<file path="config.mk">
export PLATFORM = asap7
export DESIGN_NAME = vga_sync_decoder_flat
export DESIGN_NICKNAME = d
export VERILOG_FILES = /design/src/rtl/vga_sync_decoder_if.sv /design/src/rtl/vga_sync_decoder.sv /design/src/flat_wrapper.sv
export SDC_FILE = /design/constraint.sdc
export NUM_CORES = 1
export LEC_CHECK = 0
export ABC_AREA = 1
export BUFFER_PORTS_ARGS = -buffer_cell BUFx4_ASAP7_75t_R
export CAP_MARGIN = 20
export CORE_AREA = 2.5 2.5 15.1 15.3
export CORNER = BC
export CTS_CLUSTER_DIAMETER = 20
export DETAILED_ROUTE_END_ITERATION = 7
export DIE_AREA = 0 0 17.6 17.8
export PLACE_DENSITY_LB_ADDON = 0.08
export REMOVE_ABC_BUFFERS = 1
export SYNTH_ARGS = -nofsm -noshare
export SYNTH_HDL_FRONTEND = slang
export SYNTH_SLANG_ARGS = --single-unit
</file>
<file path="constraint.sdc">
# times in ps, capacitances in fF
create_clock -name clk -period 240 [get_ports clk]
set_input_delay 36 -clock clk [delete_from_list [all_inputs] [get_ports clk]]
set_output_delay 36 -clock clk [all_outputs]
set_load 1 [all_outputs]
</file>
<file path="src/rtl/vga_sync_decoder_if.sv">
// vga_sync_decoder_if: sync inputs and recovered timing outputs of the VGA sync decoder
interface vga_sync_decoder_if;
   logic        h_sync_in;
   logic        v_sync_in;
   logic [10:0] x_location;
   logic [10:0] y_location;
   logic        display_enable;
   logic        locked;
   logic        frame_start;
   logic        sync_error;
   modport master (
      output h_sync_in, v_sync_in,
      input  x_location, y_location, display_enable, locked, frame_start, sync_error
   );
   modport slave (
      input  h_sync_in, v_sync_in,
      output x_location, y_location, display_enable, locked, frame_start, sync_error
   );
endinterface

</file>
<file path="src/rtl/vga_sync_decoder.sv">
// vga_sync_decoder: recovers pixel position and active video from hsync/vsync and tracks timing lock
module vga_sync_decoder #(
   parameter int H_RES         = 1280,
   parameter int H_FRONT_PORCH = 48,
   parameter int H_SYNC_PULSE  = 112,
   parameter int H_BACK_PORCH  = 248,
   parameter int V_RES         = 1024,
   parameter int V_FRONT_PORCH = 1,
   parameter int V_SYNC_PULSE  = 3,
   parameter int V_BACK_PORCH  = 38
) (
   input logic               clk,
   input logic               rst,
   vga_sync_decoder_if.slave bus
);
   localparam int H_TOTAL = H_RES + H_FRONT_PORCH + H_SYNC_PULSE + H_BACK_PORCH;
   localparam int V_TOTAL = V_RES + V_FRONT_PORCH + V_SYNC_PULSE + V_BACK_PORCH;
   localparam logic [11:0] HT  = 12'(H_TOTAL);
   localparam logic [11:0] HTO = 12'(2 * H_TOTAL);
   localparam logic [10:0] VT  = 11'(V_TOTAL);
   localparam logic [10:0] XL  = 11'(H_RES + H_FRONT_PORCH);
   localparam logic [10:0] XM  = 11'(H_TOTAL - 1);
   localparam logic [10:0] YL  = 11'(V_RES + V_FRONT_PORCH - 1);
   localparam logic [10:0] YM  = 11'(V_TOTAL - 1);
   localparam logic [10:0] HR  = 11'(H_RES);
   localparam logic [10:0] VR  = 11'(V_RES);

   typedef enum logic [1:0] {UNLOCKED, H_LOCKED, LOCKED} state_t;

   state_t      state, state_n;
   logic        h_q, v_q, h_seen, v_seen, good, good_n, err_n;
   logic [10:0] x, y, v_lines, v_base;
   logic [11:0] h_period;
   logic        locked, display_enable, frame_start, sync_error;

   wire h_edge  = bus.h_sync_in & ~h_q;
   wire v_edge  = bus.v_sync_in & ~v_q;
   wire x_wrap  = x == XM;
   wire h_eval  = h_edge & h_seen;
   wire v_eval  = v_edge & v_seen;
   wire h_good  = h_period == HT;
   wire v_good  = v_lines == VT;
   wire timeout = h_period == HTO;
   wire h_bad   = (h_eval & ~h_good) | timeout;

   assign v_base = v_edge ? 11'd0 : v_lines;

   always_comb begin
      state_n = state;
      good_n  = good;
      err_n   = 1'b0;
      case (state)
         UNLOCKED: begin
            if (timeout) begin
               good_n = 1'b0;
               err_n  = 1'b1;
            end else if (h_eval) begin
               good_n  = h_good & ~good;
               state_n = (h_good & good) ? H_LOCKED : UNLOCKED;
            end
         end
         default: begin
            good_n = 1'b0;
            if (h_bad) begin
               state_n = UNLOCKED;
               err_n   = 1'b1;
            end else if (v_eval) begin
               err_n   = ~v_good;
               state_n = v_good ? LOCKED : (state == LOCKED ? UNLOCKED : H_LOCKED);
            end
         end
      endcase
   end

   always_ff @(posedge clk) begin
      if (rst) begin
         h_q            <= 1'b0;
         v_q            <= 1'b0;
         h_seen         <= 1'b0;
         v_seen         <= 1'b0;
         x              <= '0;
         y              <= '0;
         h_period       <= '0;
         v_lines        <= '0;
         good           <= 1'b0;
         state          <= UNLOCKED;
         locked         <= 1'b0;
         sync_error     <= 1'b0;
         display_enable <= 1'b0;
         frame_start    <= 1'b0;
      end else begin
         h_q            <= bus.h_sync_in;
         v_q            <= bus.v_sync_in;
         h_seen         <= h_seen | h_edge;
         v_seen         <= v_seen | v_edge;
         x              <= h_edge ? XL : (x_wrap ? 11'd0 : x + 11'd1);
         y              <= v_edge ? YL : ((x_wrap & ~h_edge) ? (y == YM ? 11'd0 : y + 11'd1) : y);
         h_period       <= h_edge ? 12'd1 : (h_period == 12'hfff ? h_period : h_period + 12'd1);
         // a coincident h_edge counts as the first line of the new frame
         v_lines        <= v_base + 11'(h_edge && v_base != 11'h7ff);
         good           <= good_n;
         state          <= state_n;
         locked         <= state_n == LOCKED;
         sync_error     <= err_n;
         display_enable <= locked & (x < HR) & (y < VR);
         frame_start    <= locked & (x == 11'd0) & (y == 11'd0);
      end
   end

   assign bus.x_location     = x;
   assign bus.y_location     = y;
   assign bus.locked         = locked;
   assign bus.sync_error     = sync_error;
   assign bus.display_enable = display_enable;
   assign bus.frame_start    = frame_start;
endmodule

</file>
<file path="src/flat_wrapper.sv">
// flat-port wrapper written by rule: the top's interface ports become plain ports
module vga_sync_decoder_flat 
#(
   parameter int H_RES         = 1280,
   parameter int H_FRONT_PORCH = 48,
   parameter int H_SYNC_PULSE  = 112,
   parameter int H_BACK_PORCH  = 248,
   parameter int V_RES         = 1024,
   parameter int V_FRONT_PORCH = 1,
   parameter int V_SYNC_PULSE  = 3,
   parameter int V_BACK_PORCH  = 38
)
  (clk, rst, bus_h_sync_in, bus_v_sync_in, bus_x_location, bus_y_location, bus_display_enable, bus_locked, bus_frame_start, bus_sync_error);
  vga_sync_decoder_if bus_i ();
  input logic clk;
  input logic rst;
  input wire logic [$bits(bus_i.h_sync_in)-1:0] bus_h_sync_in;
  input wire logic [$bits(bus_i.v_sync_in)-1:0] bus_v_sync_in;
  output wire logic [$bits(bus_i.x_location)-1:0] bus_x_location;
  output wire logic [$bits(bus_i.y_location)-1:0] bus_y_location;
  output wire logic [$bits(bus_i.display_enable)-1:0] bus_display_enable;
  output wire logic [$bits(bus_i.locked)-1:0] bus_locked;
  output wire logic [$bits(bus_i.frame_start)-1:0] bus_frame_start;
  output wire logic [$bits(bus_i.sync_error)-1:0] bus_sync_error;
  assign bus_i.h_sync_in = bus_h_sync_in;
  assign bus_i.v_sync_in = bus_v_sync_in;
  assign bus_x_location = bus_i.x_location;
  assign bus_y_location = bus_i.y_location;
  assign bus_display_enable = bus_i.display_enable;
  assign bus_locked = bus_i.locked;
  assign bus_frame_start = bus_i.frame_start;
  assign bus_sync_error = bus_i.sync_error;
  vga_sync_decoder #(.H_RES(H_RES), .H_FRONT_PORCH(H_FRONT_PORCH), .H_SYNC_PULSE(H_SYNC_PULSE), .H_BACK_PORCH(H_BACK_PORCH), .V_RES(V_RES), .V_FRONT_PORCH(V_FRONT_PORCH), .V_SYNC_PULSE(V_SYNC_PULSE), .V_BACK_PORCH(V_BACK_PORCH)) u_core (.clk(clk), .rst(rst), .bus(bus_i));
endmodule
</file>
== Word level (Yosys, flattened, before mapping) ==
Cells that the tools add are included.

* Register bits after elaboration: 56
* Word-level logic and storage cells: 84
* Output and inout bits: 26
* Input port bits: 4

* Reductions and logical operators: 9
* Magnitude comparators: 2
* Equality and inequality tests: 10
* Multiplexer cells: 20
* $add $sub $neg: 4
* Bitwise gates (word level): 22

{| class="wikitable"
|+ Operators with widths
! cell !! count
|-
| 2-to-1 mux 11 bit || 6
|-
| equality test 11 bit (second input constant) || 3
|-
| equality test 12 bit (second input constant) || 2
|-
| adder 11 x 1 -> 11 bit (second input constant) || 2
|-
| zero test 11 bit || 2
|-
| < comparator 11 bit (second input constant) || 2
|-
| adder 12 x 1 -> 12 bit (second input constant) || 1
|-
| AND 1 bit || 12
|-
| equality test 12 x 11 -> 1 bit (second input constant) || 1
|-
| 2-to-1 mux 2 bit || 6
|-
| adder 11 x 1 -> 11 bit || 1
|-
| != test 11 bit (second input constant) || 1
|-
| 2-to-1 mux 1 bit || 8
|-
| NOT 1 bit || 7
|-
| OR reduction 3 bit || 2
|-
| equality test 2 bit (second input constant) || 2
|-
| OR reduction 2 bit || 2
|-
| OR 1 bit || 3
|-
| zero test 2 bit || 1
|-
| != test 2 x 1 -> 1 bit (second input constant) || 1
|-
| nonzero test 2 bit || 1
|-
| logical AND 1 bit || 1
|}

== Longest topological paths before layout ==
Gate-level depths: netlist of the first run.

* Word-level depth: 8
* Depth in mapped cells: 10
* Gate-level depth less buffers: 9

== Least setup slack after synthesis of the first run ==
Ideal clock, no wire load.

* Kind: register to register
* Start: register u_core.v_q
* End: register u_core.v_lines[5]
* Cell stages (with the launch flop): 11
* Arrival time: 193.7 ps
* Buffers on the path: 1
* Setup time: 15.1 ps
* Data required time: 224.9 ps
* Path slack: 31.2 ps
* Path through: DFFHQNx1 AND2x4 BUFx12f NOR2x2 NAND2x2 NOR2x2 AOI21x1 NAND2x2 NOR2x2 NAND2x2 AND3x4

* Word-level cells in the longest chain between the ends: 6

{| class="wikitable"
|+ Ends and longest elaborated chain
! item !! RTL line !! RTL
|-
| start: declaration || vga_sync_decoder.sv:31 || <nowiki>logic h_q, v_q, h_seen, v_seen, good, good_n, err_n;</nowiki>
|-
| start signal: assignment || vga_sync_decoder.sv:93 || <nowiki>v_q <= bus.v_sync_in;</nowiki>
|-
| NOT 1 bit (*) || vga_sync_decoder.sv:37 || <nowiki>wire v_edge = bus.v_sync_in & ~v_q;</nowiki>
|-
| AND 1 bit (*) || vga_sync_decoder.sv:37 ||
|-
| 2-to-1 mux 11 bit (*) || vga_sync_decoder.sv:46 || <nowiki>assign v_base = v_edge ? 11'd0 : v_lines;</nowiki>
|-
| != test 11 bit || vga_sync_decoder.sv:100 || <nowiki>v_lines <= v_base + 11'(h_edge && v_base != 11'h7ff);</nowiki>
|-
| logical AND 1 bit || vga_sync_decoder.sv:100 ||
|-
| adder 11 x 1 -> 11 bit (*) || vga_sync_decoder.sv:100 ||
|-
| end signal: assignment || vga_sync_decoder.sv:100 ||
|-
| end: declaration || vga_sync_decoder.sv:32 || <nowiki>logic [10:0] x, y, v_lines, v_base;</nowiki>
|}

Mark *: on every way between the ends. The rest lies on a longest branch, timed or not.
A chain may end at the register's enable or synchronous reset.

== Worst setup path after layout of the first run ==
* Start: register u_core.v_q
* End: register u_core.v_lines[6]

Same word-level chain as after synthesis.

==> out/results.ini, run 1 <==
[run_status]
status = finished clean

[sta]
finalMaxSlewViolations = 0
fin_crit_sh_pct = 87.58
clock_skew_ps = 3.018
hold_viol_final = 0
worstMarginPinSlew_ps = 53.60
setup_viol = 0
slew_headroom_pct = 83.25
setup_tns_ps = 0
setup_ws_ps = 29.81
min_period_ps = 210.2
rsz0062_at_grt = no
fmax_mhz = 4758

[die]
io_pins = 30
coreArea_sq_um = 155.6
dieArea_sq_um = 313.3
initial_core_util_pct = 29.84
die_x_microns = 17.60
die_h_microns = 17.80
rows = 46

[cts]
clk_latency_ps = 46
clk_path_buf_depth = 2
root_buffer = BUFx4
cts_num_sinks = 56
cts_buffers = 5
cts_tree = built
cts_hold_buf = 0
postCtsSetupRepairBufs = 0
post_cts_resized = 0
clk_pin_slew_ps = 23
h-tree-depth = 2

[logic_synthesis]
synth_most_common_cell = INVx1
syn_inst = 380
yosysTopAreaCellShare_pct = 35.18
ys_seq_area_share_pct = 35.18
yosys.area.top_type = DFFHQNx1
synth.avg_cell_area_sq_um = 0.1222
yosysWarnings = 1
ys_top_cells_by_count = INVx1, DFFHQNx1, NOR2x1
synth_flop_cell = DFFHQNx1
synth_area_sq_um = 46.42
async_reset_ff_share_pct = 0
synth_cell_type_count = 31
ys_ff_latch = 56
ys_top_cells_by_area = DFFHQNx1, NOR2x1, AOI21x1

[route]
drtAntennaViolNets = 0
via_count = 2986
drtIter0Drc = 62
drc_errors = 0
via_per_inst = 5.890
drtPass1Iterations = 3
wl_per_cell_microns = 1.803
wl_microns = 914

[final_layout]
drive_above_1_share_pct = 26.51
antenna_cells = 0
nNetsFinal = 419
fillers = 768
area_growth_pct = 13.13
stdcell_area_sq_um = 52.52
postLayoutCoreUtil_pct = 33.75

[setup_path]
worstSetupPathType = flop to flop
crit_arrival_ps = 248
crit_path_end_kind = flop
critPathMaxFanout = 8
start_kind = flop
critPathRequiredTime_ps = 278

[global_route]
grt_use_total_pct = 3.668
grt_pass1_vias = 2881
overflow = 0
grt_pass1_wl_microns = 1447
grt_max_degree = 18

[placement]
port-buffer-count = 29
pre_cts_ws_ps = 25.71
place_area_sq_um = 51.79
hpwl_microns = 731.7
gp_congestion = 0.5223

[worst_hold_path]
hp-class = input port to flop

[power_and_ir_drop]
peakVddDrop_v = 0.002988
p_leak_nw = 32.25
powerDensity_nw_per_um2 = 11560

[job]
maxCapViolCount = 0

-- path summary, 6_finish.rpt --
path	startpoint	slack, ps	depth (start not counted)	endpoint
worst max-delay path	u_core.v_q$_SDFF_PP0_	30	8	u_core.v_lines[6]$_SDFF_PP0_
worst min-delay path	bus_h_sync_in	6	2	u_core.h_q$_SDFF_PP0_
worst max register to register	u_core.v_q$_SDFF_PP0_	30	8	u_core.v_lines[6]$_SDFF_PP0_
worst min register to register	u_core.h_seen$_SDFF_PP0_	38	1	u_core.h_seen$_SDFF_PP0_
-- layout by cell type, fill, tap and decap left out, drive strengths merged --
| master | n |
|---|---|
| AND5 | 2 |
| OAI21 | 6 |
| OAI22 | 1 |
| OR4 | 5 |
| AOI211 | 2 |
| NOR2 | 58 |
| AND2 | 20 |
| AO21 | 12 |
| OR5 | 1 |
| NAND3 | 9 |
| OA21 | 15 |
| XOR2 | 15 |
| OA211 | 1 |
| NOR3 | 1 |
| NAND2 | 35 |
| AOI21 | 28 |
| AND4 | 11 |
| OR3 | 4 |
| AND3 | 25 |
| DFFHQN | 56 |
| BUF | 39 |
| INV | 66 |
| OR2 | 3 |
-- layout make-up --
class                           count  area [sq um]  area share [%]
Inverter                           65         2.916           5.552
Multi-Input combinational cell    254         26.55           50.56
Sequential cell                    56         16.33           31.09
Clock inverter                      1        0.1021          0.1943
Clock buffer                        6        0.6269           1.194
Timing Repair Buffer               33         3.310           6.302
Tap cell                           92         2.683           5.108
-- layer usage --
layer | wire length, microns | track usage, %
M4 | 53 | 1.390
M3 | 432 | 6.975
M2 | 406 | 8.367
M6 | 0 | 0
M7 | 0 | 0
M5 | 21 | 1.104
-- state kept, by name, summed over array words and instances (netlist names) --
signal                     flops
u_core.h_period               12
u_core.bus.x_location         11
u_core.bus.y_location         11
u_core.v_lines                11
u_core.state                   2
u_core.bus.display_enable      1
u_core.bus.frame_start         1
u_core.bus.locked              1
u_core.bus.sync_error          1
u_core.good                    1
u_core.h_q                     1
u_core.h_seen                  1
u_core.v_q                     1
u_core.v_seen                  1
-- report_power, final --
part           total (W)  switching, W  leakage [nW]  internal (W)
Sequential      0.000363    0.00000722          9.16      0.000356
Combinational  0.0000626     0.0000360          22.5     0.0000266
Clock           0.000181      0.000117         0.549     0.0000643
-- cell families (layout without fill, tap and decap cells) --
logic type,Yosys count,in the layout,share of synthesized area [%]
and+or+nand+nor,174,174,36.59
buffers and inverters,70,105,7.632
AOI/OAI and AO/OA,65,65,15.42
DFF,56,56,35.18
xor gates and xnor gates,15,15,5.182
-- critical path, cell delays in order (launching register included) --
cell and delay, ps:
DFFHQNx1 53, NAND2x1 36, AND3x1 29, NAND2x1 9
OAI21x1 16, NOR2x2 16, NAND3x1 21, NAND2x1 11
AOI21x1 10
-- stage by stage --
step	total power, W	std cells	hold WS, ps
after CTS	0.0006159	507	4.171
after global placement	0.0004410	500	37.73
final	0.0006070	507	6.161
after detailed placement	0.0004409	500	38.08
after global routing	0.0006284	507	3.123
after floorplan	0.0004226	375	30.73
Power figures use the tool's default switching activity.
==> inputs of run 2 (changes only) <==
- CORE_AREA: 2.5 2.5 15.1 15.3 -> 2.5 2.5 12.8 13
- CTS_BUF_LIST: not set -> BUFx8_ASAP7_75t_R BUFx16f_ASAP7_75t_R
- DIE_AREA: 0 0 17.6 17.8 -> 0 0 15.3 15.5
==> run 2 against run 1 <==
  * Clock skew is 0.14 ps higher
  * Via count is 0.13% lower
  * Sequential power about the same
  * Register-to-register slack about the same
  * Die area decreased by 24%
  * Utilization up 16 points
  * Sequential cell count unchanged
  * Clock power up 29%
  * Final cell count shrank 2.8%
  * Critical path type unchanged
  * Critical endpoint is now u_core.v_lines[5]$_SDFF_PP0_
  * Largest power group unchanged
==> out/results.ini, run 2 (synthesis gave the netlist of run 1 again) <==
[route]
drtPass1Iterations = 3  ; unchanged
drtIter0Drc = 37  ; was 62
drtAntennaViolNets = 0  ; unchanged
wl_per_cell_microns = 1.690  ; was 1.803 microns
wl_microns = 833  ; was 914 microns
drc_errors = 0  ; unchanged
via_count = 2982  ; was 2986
via_per_inst = 6.049  ; was 5.890

[sta]
hold_viol_final = 0  ; unchanged
finalMaxSlewViolations = 0  ; unchanged
worstMarginPinSlew_ps = 51.64  ; was 53.60 ps
slew_headroom_pct = 83.86  ; was 83.25%
clock_skew_ps = 3.155  ; was 3.018 ps
fin_crit_sh_pct = 87.59  ; was 87.58%
setup_viol = 0  ; unchanged
min_period_ps = 210.2  ; about the same
fmax_mhz = 4757  ; was 4758 MHz
rsz0062_at_grt = no  ; unchanged
setup_tns_ps = 0  ; unchanged

[die]
die_h_microns = 15.50  ; was 17.80 microns
rows = 38  ; was 46
coreArea_sq_um = 105.3  ; was 155.6 sq um
dieArea_sq_um = 237.2  ; was 313.3 sq um
initial_core_util_pct = 44.10  ; was 29.84%
io_pins = 30  ; unchanged
die_x_microns = 15.30  ; was 17.60 microns

[setup_path]
r2r.worst_path.cells = 9  ; was 8
r2r_start = u_core.v_q$_SDFF_PP0_  ; unchanged
crit_arrival_ps = 243  ; was 248 ps
worstReg2RegEnd = u_core.v_lines[5]$_SDFF_PP0_  ; was u_core.v_lines[6]$_SDFF_PP0_
critPathRequiredTime_ps = 273  ; was 278 ps
slowest_delay_ps = 51  ; was 53 ps
start_kind = flop  ; unchanged
cp-startpoint = u_core.v_q$_SDFF_PP0_  ; unchanged
r2r_slack_ps = 30  ; about the same
critPathMaxFanout = 9  ; was 8
worstSetupPathType = flop to flop  ; unchanged
path_cells = AND2x4, NOR2x2, NAND2x2, NOR2x2, AOI21x1, NAND2x2, NOR2x2, NAND2x2, AND3x4  ; was NAND2x1, AND3x1, NAND2x1, OAI21x1, NOR2x2, NAND3x1, NAND2x1, AOI21x1
slowest_stage = DFFHQNx1  ; unchanged
crit_path_end_kind = flop  ; unchanged

[cts]
clk_pin_slew_ps = 18  ; was 23 ps
clk_latency_ps = 40  ; was 46 ps
h-tree-depth = 2  ; unchanged
cts_buffers = 5  ; unchanged
cts_tree = built  ; unchanged
cts_hold_buf = 0  ; unchanged
root_buffer = BUFx8  ; was BUFx4
postCtsSetupRepairBufs = 0  ; unchanged
post_cts_resized = 0  ; unchanged
clk_path_buf_depth = 2  ; unchanged
cts_num_sinks = 56  ; unchanged

[worst_hold_path]
min_from = bus_h_sync_in  ; unchanged
hold_depth = 2  ; unchanged
min_to = u_core.h_q$_SDFF_PP0_  ; unchanged
hp-class = input port to flop  ; unchanged

[global_route]
grt_pass1_wl_microns = 1401  ; was 1447 microns
overflow = 0  ; unchanged
grt_max_degree = 19  ; was 18
grt_use_total_pct = 4.464  ; was 3.668%
grt_pass1_vias = 2949  ; was 2881

[placement]
hpwl_microns = 665.4  ; was 731.7 microns
port-buffer-count = 29  ; unchanged
gp_congestion = 0.5128  ; was 0.5223

[power_and_ir_drop]
p_leak_nw = 32.74  ; was 32.25 nW
power.total_w = 0.0006608  ; was 0.0006070 W
powerDensity_nw_per_um2 = 12570  ; was 11560 nW/um^2
peakVddDrop_v = 0.003763  ; was 0.002988 V

[final_layout]
nNetsFinal = 420  ; was 419
largest_register_ffs = 12  ; unchanged
fillers = 600  ; was 768
layout.cells.most_common = INVx1  ; unchanged
register_area_sq_um = 16.33  ; unchanged
area_growth_pct = 13.22  ; was 13.13%
antenna_cells = 0  ; unchanged
multi_input_area_sq_um = 26.55  ; unchanged
top_register = u_core.h_period  ; unchanged
layout_common_cells = INVx1, DFFHQNx1, NOR2x1  ; unchanged
drive_above_1_share_pct = 26.86  ; was 26.51%

[run_status]
status = finished clean  ; unchanged

[job]
maxCapViolCount = 0  ; unchanged

## run 2: changes by cell type in the layout (fill, tap and decap cells not counted), sizes merged
cell / before / now
INV: 66 / 68
## run 2: cell type report
| cell class | count | area share (%) |
|---|---|---|
| clock buffers | 5 | 1.664 |
| clock inverters | 3 | 0.5270 |
| inverters | 65 | 5.548 |
| multi-input cells | 254 | 50.51 |
| flip-flops and latches | 56 | 31.07 |
| well taps | 76 | 4.216 |
| repair buffers | 34 | 6.463 |
## run 2: per-stage QoR
step / utilization [%] / setup WS (ps) / cells / hold WS, ps / instance area, sq um
2_1_floorplan: - / 37.11 / 375 / 30.73 / 45.80
3_3_place_gp: 48.84 / 28.36 / 485 / 37.69 / 51.41
3_5_place_dp: 48.84 / 25.18 / 485 / 38.08 / 51.41
4_1_cts: 49.93 / 30.76 / 493 / 13.52 / 52.56
5_1_grt: 49.93 / 18.58 / 493 / 12.18 / 52.56
6_report: 49.93 / 29.79 / 493 / 12.56 / 52.56
## run 2: how the worst max path moves through the flow
stage,to,cells after the start
2_1_floorplan,u_core.v_lines[5]$_SDFF_PP0_,9
3_3_place_gp,u_core.v_lines[5]$_SDFF_PP0_,10
3_5_place_dp,u_core.v_lines[5]$_SDFF_PP0_,10
4_1_cts,u_core.v_lines[5]$_SDFF_PP0_,9
5_1_grt,u_core.v_lines[6]$_SDFF_PP0_,8
6_report,u_core.v_lines[5]$_SDFF_PP0_,9
## run 2: layer usage
metal | wire [microns] | GRT usage [%]
M2 | 356 | 10.18
M3 | 403 | 8.744
M4 | 57 | 1.744
M5 | 15 | 0.9967
M6 | 0 | 0
M7 | 0 | 0
## run 2: critical path, delay by kind of cell (launching register included)
| family | cells | cell delay, ps |
|---|---|---|
| AO/OA/AOI/OAI | 1 | 15 |
| AND/OR/NAND/NOR | 8 | 132 |
| flip-flops | 1 | 51 |
## run 2: power by group
group | switching, W | total, W | leakage (nW) | internal [W]
Clock | 0.000130 | 0.000233 | 0.973 | 0.000104
Combinational | 0.0000354 | 0.0000624 | 22.6 | 0.0000270
Sequential | 0.00000712 | 0.000365 | 9.16 | 0.000358
